**src/rtl/pe_nin1out_pipe.sv**
```systemverilog
// pe_nin1out_pipe: generic N-to-1 compute node for the BDF fabric.
// Joins NUM_IN valid/ready channels, applies OR/AND/XOR/ADD chosen by op_sel,
// and carries each result through a LATENCY-stage elastic pipeline in which
// bubbles collapse and backpressure stalls only the full stages.
// Optional build macro: PE_STALL_CNT_EN adds a saturating 32-bit stall_cnt
// output that counts cycles with out_valid=1 and out_ready=0.
module pe_nin1out_pipe #(
  parameter  int WIDTH   = 16,
  parameter  int NUM_IN  = 2,
  parameter  int LATENCY = 15,
  localparam int CNT_W   = $clog2(LATENCY + 1)
) (
  input  logic                    clk,
  input  logic                    rst,
  input  logic [NUM_IN-1:0]       in_valid,
  input  logic [NUM_IN*WIDTH-1:0] in_data,
  output logic [NUM_IN-1:0]       in_ready,
  input  logic [1:0]              op_sel,
  output logic                    out_valid,
  output logic [WIDTH-1:0]        out_data,
  input  logic                    out_ready,
  output logic [CNT_W-1:0]        occupancy
`ifdef PE_STALL_CNT_EN
  ,
  output logic [31:0]             stall_cnt
`endif
);

  typedef enum logic [1:0] {
    OP_OR  = 2'd0,
    OP_AND = 2'd1,
    OP_XOR = 2'd2,
    OP_ADD = 2'd3
  } op_e;

  logic [LATENCY-1:0] vld_q, vld_d;
  logic [WIDTH-1:0]   data_q [LATENCY];
  logic [WIDTH-1:0]   data_d [LATENCY];
  logic [CNT_W-1:0]   cnt_q, cnt_d;
  logic [LATENCY:0]   adv;
  logic               fire;
  logic               pop;
  logic [WIDTH-1:0]   op_result;

  // Reduce all operands with the selected operation (ADD wraps, carry dropped).
  // NOTE: combinational blocks use blocking '=' so each loop iteration sees the
  // previous partial result; sequential blocks use '<=' only.
  always_comb begin
    logic [WIDTH-1:0] opnd;
    opnd      = '0;
    op_result = in_data[WIDTH-1:0];
    for (int i = 1; i < NUM_IN; i++) begin
      opnd = in_data[i*WIDTH +: WIDTH];
      case (op_e'(op_sel))
        OP_OR:   op_result = op_result | opnd;
        OP_AND:  op_result = op_result & opnd;
        OP_XOR:  op_result = op_result ^ opnd;
        default: op_result = op_result + opnd;
      endcase
    end
  end

  // Stage k may advance when the consumer pops or any stage at or after k is
  // empty; written out flat so no bit of adv depends on another.
  always_comb begin
    adv[LATENCY] = out_ready;
    for (int k = 0; k < LATENCY; k++) begin
      adv[k] = out_ready;
      for (int j = k; j < LATENCY; j++) begin
        if (!vld_q[j]) adv[k] = 1'b1;
      end
    end
  end

  // All channels are consumed together; nothing is accepted while in reset.
  assign fire     = rst && (&in_valid) && adv[0];
  assign in_ready = {NUM_IN{fire}};
  assign pop      = vld_q[LATENCY-1] && out_ready;

  // Next state: shift every advancing stage, track occupancy.
  always_comb begin
    vld_d  = vld_q;
    data_d = data_q;
    if (adv[0]) begin
      vld_d[0] = fire;
      if (fire) data_d[0] = op_result;
    end
    for (int k = 1; k < LATENCY; k++) begin
      if (adv[k]) begin
        vld_d[k]  = vld_q[k-1];
        data_d[k] = data_q[k-1];
      end
    end
    cnt_d = cnt_q;
    if (fire && !pop)      cnt_d = cnt_q + 1'b1;
    else if (!fire && pop) cnt_d = cnt_q - 1'b1;
  end

  // Pipeline registers; reset drops every in-flight token at once.
  // NOTE: the data stages are reset as well because out_data must read 0 in
  // reset; that keeps them in flops rather than a RAM macro.
  always_ff @(posedge clk or negedge rst) begin
    if (!rst) begin
      vld_q <= '0;
      cnt_q <= '0;
      for (int k = 0; k < LATENCY; k++) data_q[k] <= '0;
    end else begin
      vld_q  <= vld_d;
      data_q <= data_d;
      cnt_q  <= cnt_d;
    end
  end

  assign out_valid = vld_q[LATENCY-1];
  assign out_data  = data_q[LATENCY-1];
  assign occupancy = cnt_q;

`ifdef PE_STALL_CNT_EN
  logic [31:0] stall_q, stall_d;

  // Count output stall cycles, saturating at all ones.
  always_comb begin
    stall_d = stall_q;
    if (vld_q[LATENCY-1] && !out_ready && (stall_q != 32'hFFFF_FFFF))
      stall_d = stall_q + 32'd1;
  end

  // Stall counter register.
  always_ff @(posedge clk or negedge rst) begin
    if (!rst) stall_q <= '0;
    else      stall_q <= stall_d;
  end

  assign stall_cnt = stall_q;
`endif

endmodule

```
**config.mk**
```make
export PLATFORM = ihp-sg13g2
export DESIGN_NAME = pe_nin1out_pipe
export DESIGN_NICKNAME = d
export VERILOG_FILES = /design/src/rtl/pe_nin1out_pipe.sv
export SDC_FILE = /design/constraint.sdc
export NUM_CORES = 1
export LEC_CHECK = 0
export BUFFER_PORTS_ARGS = -buffer_cell sg13g2_buf_2
export CAP_MARGIN = 20
export CORE_AREA = 30 30 244 247
export CTS_BUF_LIST = sg13g2_buf_4
export DETAILED_ROUTE_END_ITERATION = 10
export DIE_AREA = 0 0 274 277
export RECOVER_POWER = 100
export SYNTH_ARGS = -nofsm -noshare
export SYNTH_HDL_FRONTEND = slang
export SYNTH_SLANG_ARGS = --single-unit
```
**constraint.sdc**
```tcl
create_clock -name clk -period 2 [get_ports clk]
set_input_delay 0.2 -clock clk [delete_from_list [all_inputs] [get_ports clk]]
set_output_delay 0.2 -clock clk [all_outputs]
set_load 0.005 [all_outputs]
```
### Word-level counts from Yosys, hierarchy flattened

Index checks and enable logic that the tools add are counted.

| storage, ports and cells | value |
|---|---|
| register bits | 259 |
| bits in latches | 0 |
| bits in writable memories | 0 |
| memory bits (read-only) | 0 |
| input bits | 39 |
| output and inout bits | 23 |
| logic and storage cells | 173 |
| memories kept | 0 |

| cells by class | value |
|---|---|
| $add $sub $neg | 3 |
| multipliers | 0 |
| div/mod/pow operators | 0 |
| magnitude comparators | 0 |
| eq/ne operators | 2 |
| shift-type cells | 0 |
| mux-type cells | 123 |
| bitwise operators | 3 |
| reduce and logical (&&, ||, !) cells | 11 |

Operator list:

| cell | number |
|---|---|
| $mux W1 | 120 |
| $pmux W16 S3 | 1 |
| $add A16 B16 Y16 | 1 |
| $and A16 B16 Y16 | 1 |
| $or A16 B16 Y16 | 1 |
| $xor A16 B16 Y16 | 1 |
| $mux W4 | 2 |
| $logic_and A1 B1 Y1 | 5 |
| $add A4 B1 Y4 const B | 1 |
| $reduce_and A2 Y1 | 2 |
| $sub A4 B1 Y4 const B | 1 |
| $eq A2 B1 Y1 const B | 1 |
| $eq A2 B2 Y1 const B | 1 |
| $logic_not A1 Y1 | 2 |
| $logic_not A2 Y1 | 1 |
| $reduce_bool A2 Y1 | 1 |

### Logic depth before layout (Yosys ltp)

Gate-level depths: netlist (run 1).

| depth | value |
|---|---|
| depth after elaboration | 20 |
| mapped depth | 11 |

### Worst setup path before layout (run 1)

No wires, ideal clock.

| path | value |
|---|---|
| path type | input to register |
| from | input out_ready |
| to | register data_q[119] (netlist bit) |
| arrival time | 1.328 ns |
| setup slack | 0.550 ns |
| cell stages on the path | 11 |
| path buffers | 5 |
| path through | nand3b_1 > buf_4 > nor2_1 > buf_4 > and2_1 > buf_4 > nand2_2 > nor2_2 > buf_4 > buf_8 > mux2_1 |

| on the way | value |
|---|---|
| word-level cells in the longest chain between the ends | 8 |

RTL lines:

| what | RTL line | text |
|---|---|---|
| from (decl) | 21 | `input logic out_ready,` |
| $mux W1 (8 in a row) | 70 | `if (!vld_q[j]) adv[k] = 1'b1;` |
| to (signal assigned) | 109 | `data_q <= data_d;` |
| to (decl) | 37 | `logic [WIDTH-1:0] data_q [LATENCY];` |

No other way between the ends.
A chain may end at the register's enable or synchronous reset.

### Worst setup path in the final report (run 1)

| path | value |
|---|---|
| from | register vld_q[14] |
| to | output in_ready[0] |

| on the way | value |
|---|---|
| word-level cells in the longest chain between the ends | 2 |

RTL lines:

| what | RTL line | text |
|---|---|---|
| from (decl) | 36 | `logic [LATENCY-1:0] vld_q, vld_d;` |
| from (signal assigned) | 108 | `vld_q <= vld_d;` |
| $mux W1 | 70 |  |
| $logic_and A1 B1 Y1 | 76 | `assign fire = rst && (&in_valid) && adv[0];` |
| to (decl) | 17 | `output logic [NUM_IN-1:0] in_ready,` |

No other way between the ends.

==> metrics.md, run 1 <==
| Metric | Value |
|---|---|
| Avg WL per Cell | 25.7 um |
| Nets | slightly above 1000 |
| Initial antenna violation count | 0 |
| Min Tclk post-route | 1770 ps |
| Non-filler instance count after layout | 1027 |
| Synth top cells by count | dfrbpq_1 (259), mux2_1 (231), buf_1 (47) |
| Worst VDD drop | 6.98 mV |
| Total track usage | 4.61% |
| # placed instances | 938 |
| Sinks on Clock Net | 259 |
| DP Area | 0.0209 mm^2 |
| DP HPWL | slightly above 20000 um |
| Design Area, Final | 0.0219 mm^2 |
| Clk root buf | buf_4 |
| Synthesized area per cell | 23.7 um^2 |
| Post-DR vias/cell | 6.14 |
| Postcts setup bufs | 0 |
| Max-fanout violation count | 0 |
| Share of the yosys chip area belonging to registers | between 60% and 70% |
| R2R depth | 8 |
| Core area | 0.0460 mm^2 |
| Synth Cell Area | about 0.020 mm^2 |
| Worst EP required | between 1500 and 2000 ps |
| Total of warnings raised by yosys | 1 |
| Reg2reg setup slack | between 300 and 400 ps |
| Status | finished, final reports clean |
| CTS tree | done |
| Worst hold start | in_data[14] |
| WS Path Type | flip-flop to output port |
| Max Slew Vio Count | 0 |
| Peak Freq | 0.565 GHz |
| DRT antenna net count | 0 |
| GP Congestion | approximately 0.53 |
| Pre-CTS setup slack | 218 ps |
| CTS buffer count | 52 |
| Fillers | 2538 |
| Pwr Density | 538 mW/mm^2 |
| Worst Hold Endpoint | data_q[238] |
| Die width | 274 um |
| Critical Path Start Type | flip-flop |
| Setup Total Neg Slack | 0 ps |
| Die Span Y | 277 um |
| Initial Util | 44.2% |
| Final Cycle Share | 88.5% |
| Post-synth cell types | 36 |
| Top_reg_cell synth | dfrbpq_1 |
| Vias in the first global route | 7009 |
| Maximum clock path buffer count | 3 |
| Layout area overhead | 7.63% |
| Top cell type's share of synthesized area | 62.4% |
| Area leader, netlist | dfrbpq_1 |
| Seq cells post-synth | 259 |
| I/O pin count | 62 |
| Share of layout cells above drive strength 1 | between 10% and 20% |
| Die area | between 0.07 and 0.08 mm^2 |
| Clk Latency, worst-skew pair | 380 ps |
| Final worst slack | approximately 230 ps |
| Number of port buffers | 61 |
| H-tree levels | 3 |
| Hold path cells | 3 |
| GRT Residual Overflow | 0 |
| Worst EP arrival | between 1500 and 2000 ps |
| Most common cell in the netlist | dfrbpq_1 |
| Area occupied by multi-input gates | 0.00688 mm^2 |
| Cells after synthesis | between 800 and 900 |
| Worst min path class | input port to flip-flop |
| First-pass GRT wire length | about 44000 um |
| RSZ-0062 raised after global routing | false |
| Mapped Nets | 898 |
| # DRC | 0 |
| Hold Vio Cnt, Final | 0 |
| Critical path capture point type | output port |
| Headroom to the max-slew limit | 84.9% |
| Routed vias | between 6000 and 7000 |
| Synth area leaders | dfrbpq_1 (62%), mux2_1 (21%), buf_1 (1.7%) |
| Leak Pwr | 1.64 uW |
| Clock skew | 16.7 ps |
| Tap Cells | 0 |
| Core Util, Final | 47.5% |
| Critical path peak fanout | 8 |
| Setup violators final | 0 |
| Reg-to-reg endpoint | occupancy[3] |
| Reg-to-Reg Start | vld_q[14] |
| DRT Pass-1 Iters | 4 |
| Ant. Diodes | 0 |
| Final wirelength | approximately 26000 um |
| Largest net degree at the start of global routing | 9 |
| Total of max-cap violations | 0 |
| FF/Latch Area | 0.0127 mm^2 |
| Clock slew at reported path FFs | 40 ps |
| DR iter-0 viols | 210 |
| Worst-Margin Slew | 378 ps |
| Cell Rows | 57 |
power by group:
| part | internal, uW | switching, uW |
|---|---|---|
| logic | 608 | 353 |
| registers | 8210 | 335 |
| clock network | 1100 | 1170 |
sequential cells by signal, summed over array words and instances (netlist names):
name,count
occupancy,4
vld_q,15
data_q,224
out_data,16
cells by family (layout without fill, tap and decap cells):
family / after synthesis / in the layout / share of synthesized area (%)
buf+inv: 91 / 259 / 3.67
xor+xnor: 14 / 14 / 1.00
flops: 259 / 259 / 62.4
mux: 231 / 231 / 20.6
compound gates: 93 / 93 / 4.75
simple gates: 171 / 171 / 7.56
timing repair:
| action | CTS | global route |
|---|---|---|
| resized for setup | 0 | 1 |
| hold endpoints to repair | 1 | 0 |
| hold buffers | 2 | 0 |
| setup endpoints to repair | 0 | 2 |
worst max path at each step:
stage	cells past startpoint	slack, ps	from	endpoint
final	6	230	vld_q[14]	in_ready[0]
after global routing	6	30	vld_q[14]	in_ready[1]
after CTS	6	60	vld_q[14]	in_ready[0]
after detailed placement	9	220	out_ready	occupancy[3]
after global placement	9	250	out_ready	occupancy[3]
after floorplan	11	550	out_ready	data_q[119]
critical path, cell delays in order, from the launching register on:
cell	delay, ps
dfrbpq_1	210
nand3b_1	160
nor3_2	190
and4_1	250
a21o_2	190
inv_4	80
buf_2	110
cells in the final DEF (no fill, tap or decap), drive strengths merged:
cell type,n
a221oi,11
nor2b,5
nand3b,6
or2,16
and3,7
and4,2
dfrbpq,259
nor4,3
o21ai,36
and2,18
nand3,14
a21oi,26
nor2,30
nand2b,9
buf,210
a21o,11
or4,1
dlygate4sd3,2
or3,2
a22oi,9
mux2,231
nand4,6
xor2,7
nand2,40
nor3,12
inv,47
xnor2,7
metal layers:
| layer | global-route usage [%] | wire (um) | up-vias | share of wire [%] |
|---|---|---|---|---|
| Metal5 | 0 | 0 | - | 0 |
| Metal4 | 0 | 171 | 0 | 0.65 |
| Metal3 | 7.79 | 12400 | 35 | 47 |
| Metal2 | 11.0 | 13900 | 2766 | 53 |
| Metal1 | - | - | 3507 | - |
per-stage QoR:
| stage | power, uW | hold WS (ps) |
|---|---|---|
| after floorplan | 9270 | 262 |
| final | 11800 | 119 |
| after global placement | 9610 | 270 |
| after CTS | 11900 | 95.9 |
| after global routing | 12300 | 97.5 |
| after detailed placement | 9660 | 274 |
final cells by class:
class	count	share of cell area, %
Timing Repair Buffer	155	5.55
Inverter	17	0.448
Clock buffer	57	3.78
Clock inverter	30	0.796
Sequential cell	259	58.0
Multi-Input combinational cell	509	31.4
Note: power is estimated with default switching activity, not from simulation.
==> run 2: changes to the inputs <==
==> constraint.sdc (replaced) <==
create_clock -name clk -period 1.85 [get_ports clk]
set_input_delay 0.185 -clock clk [delete_from_list [all_inputs] [get_ports clk]]
set_output_delay 0.185 -clock clk [all_outputs]
set_load 0.005 [all_outputs]
==> run 2 against run 1 <==
Compared with the run above: cell area fell by 0.20%; die area stayed put; combinational power grew 8%; utilization is 0.095 points lower; non-clock buffer count increased by 4; routed wire length rose by 1.5%; flip-flop and latch count unchanged; global-route usage rose by 0.067 points.
==> metrics.md, run 2 (synthesis results as in run 1) <==
| Metric | Value |
|---|---|
| Max-fanout violation count | 0 (unchanged) |
| Clock slew at reported path FFs | 50 ps (about the same) |
| Total of max-cap violations | 0 (unchanged) |
| Routed vias | 6336 (+0.44%) |
| Initial antenna violation count | 0 (unchanged) |
| CTS tree | done |
| Headroom to the max-slew limit | 84.0% (-0.93 points) |
| Layout area overhead | 7.42% |
| Core area | 0.0460 mm^2 (unchanged) |
| Ant. Diodes | 0 (unchanged) |
| Critical-path cell list | nand3b_1, nor3_2, and4_1, a21o_2, inv_4, buf_1 |
| First-pass GRT wire length | 43900 um (+0.64%) |
| Most common cell after layout, fill and taps aside | dfrbpq_1 |
| Leak Pwr | 1.65 uW (+0.28%) |
| Final Cycle Share | 88.5% |
| Clk root buf | buf_4 |
| Post-DR vias/cell | 6.22 (+1.3%) |
| GRT Residual Overflow | 0 (unchanged) |
| Nets | 1038 (+0.48%) |
| Hold path cells | 3 (unchanged) |
| DR iter-0 viols | 234 (+11%) |
| Max Slew Vio Count | 0 (unchanged) |
| Status | finished, final reports clean |
| # placed instances | 940 (+0.21%) |
| Sinks on Clock Net | 259 (unchanged) |
| Die width | 274 um (unchanged) |
| CP max stage delay | 210 ps (-40 ps) |
| Final wirelength | 26800 um (+1.5%) |
| R2R depth | 8 (unchanged) |
| Worst min path class | input port to flip-flop |
| GP Congestion | 0.527 (+0.21%) |
| Critical path capture point type | output port |
| H-tree levels | 3 (unchanged) |
| WS Path Type | flip-flop to output port |
| Non-filler instance count after layout | 1018 (-0.88%) |
| Worst VDD drop | 5.65 mV (-19%) |
| Die Span Y | 277 um (unchanged) |
| Most frequent cells in the layout | dfrbpq_1 (259), mux2_1 (231), buf_1 (119) |
| Setup violators final | 0 (unchanged) |
| Vias in the first global route | 6933 (-1.1%) |
| Pwr Density | 581 mW/mm^2 (+7.9%) |
| Critical path peak fanout | 8 (unchanged) |
| Cell Rows | 57 (unchanged) |
| I/O pin count | 62 (unchanged) |
| Share of layout cells above drive strength 1 | 10.2% (-0.20 points) |
| Clock skew | 16.1 ps (-0.602 ps) |
| CTS buffer count | 53 (+1.9%) |
| Setup Total Neg Slack | 0 ps (unchanged) |
| Avg WL per Cell | 26.3 um (+2.4%) |
| Clk Latency, worst-skew pair | 380 ps (about the same) |
| Crit path max-delay cell type | dfrbpq_1 |
| Total track usage | 4.67% (+0.067 points) |
| Tap Cells | 0 (unchanged) |
| RSZ-0062 raised after global routing | false |
| DRT antenna net count | 0 (unchanged) |
| Critical Path Start Type | flip-flop |
| Most flops, register | data_q |
| Initial Util | 44.2% (unchanged) |
| Peak Freq | a little over 0.6 GHz |
| Worst-Margin Slew | 401 ps (+23.4 ps) |
| Maximum clock path buffer count | 3 (unchanged) |
| Core Util, Final | 47.5% (-0.095 points) |
| Worst EP arrival | 1450 ps (-120 ps) |
| Largest register FFs | 224 (unchanged) |
| Hold Vio Cnt, Final | 0 (unchanged) |
| Number of port buffers | 61 (unchanged) |
| DRT Pass-1 Iters | 4 (unchanged) |
| Min Tclk post-route | 1640 ps |
| DP HPWL | 20600 um (+2.3%) |
| Largest net degree at the start of global routing | 9 (unchanged) |
| # DRC | 0 (unchanged) |
| Worst EP required | 1660 ps (-140 ps) |
| Die area | 0.0759 mm^2 (unchanged) |
==> run 2: cell count changes in the layout (fill, tap and decap cells not counted), sizes merged <==
cell,delta
buf,+4
inv,-13
==> run 2: per-stage QoR <==
stage	total power [uW]	instance area (um^2)	setup WS, ps	hold slack [ps]
floorplan	10000	20300	410	262
global placement	10400	20900	182	270
detailed placement	10500	20900	136	277
CTS	12800	21900	12.2	2.82
global route	13200	21800	23.4	60.9
finish	12700	21800	213	85.1
==> run 2: where the power goes <==
part / internal [uW] / total, uW / switching (uW)
Sequential: 8880 / 9250 / 368
Clock: 1160 / 2390 / 1230
Combinational: 658 / 1040 / 384
Total: 10700 / 12700 / 1980
==> run 2: layout make-up <==
class                           instances  area (um^2)
Inverter                               17         98.0
Sequential cell                       259        12700
Multi-Input combinational cell        509         6880
Timing Repair Buffer                  159         1240
Fill cell                            2512        24200
Clock buffer                           57          827
Clock inverter                         17          103
==> run 2: per-layer routing <==
layer | track usage (%) | up-vias | wire [um]
Metal1 | - | 3515 | -
Metal2 | 11.3 | 2773 | 14100
Metal3 | 7.78 | 48 | 12500
Metal4 | 0 | 0 | 216
Metal5 | 0 | - | 0
==> run 2: final timing paths <==
path / startpoint / end / slack [ps]
min in group asynchronous: rst / out_data[12] / 420
setup reg to reg: vld_q[14] / data_q[126] / 220
hold reg to reg: occupancy[3] / occupancy[3] / 290
max in group asynchronous: rst / data_q[209] / 500
hold / removal: in_data[14] / data_q[238] / 90
setup / recovery: vld_q[14] / in_ready[0] / 210
==> run 2: what timing repair did <==
action	CTS	global route
pin swaps	1	4
resized for setup	0	1
setup buffers	0	2
endpoints found under the hold margin	0	1
gates cloned	0	0
endpoints found under the setup margin	2	2
hold buffers	0	2
==> run 2: worst max-delay path: cells and delay by family, from the launching register on <==
family	cells	cell delay [ps]
AOI/OAI and AO/OA	1	140
buffers and inverters	2	170
DFF	1	210
and+or+nand+nor	3	560
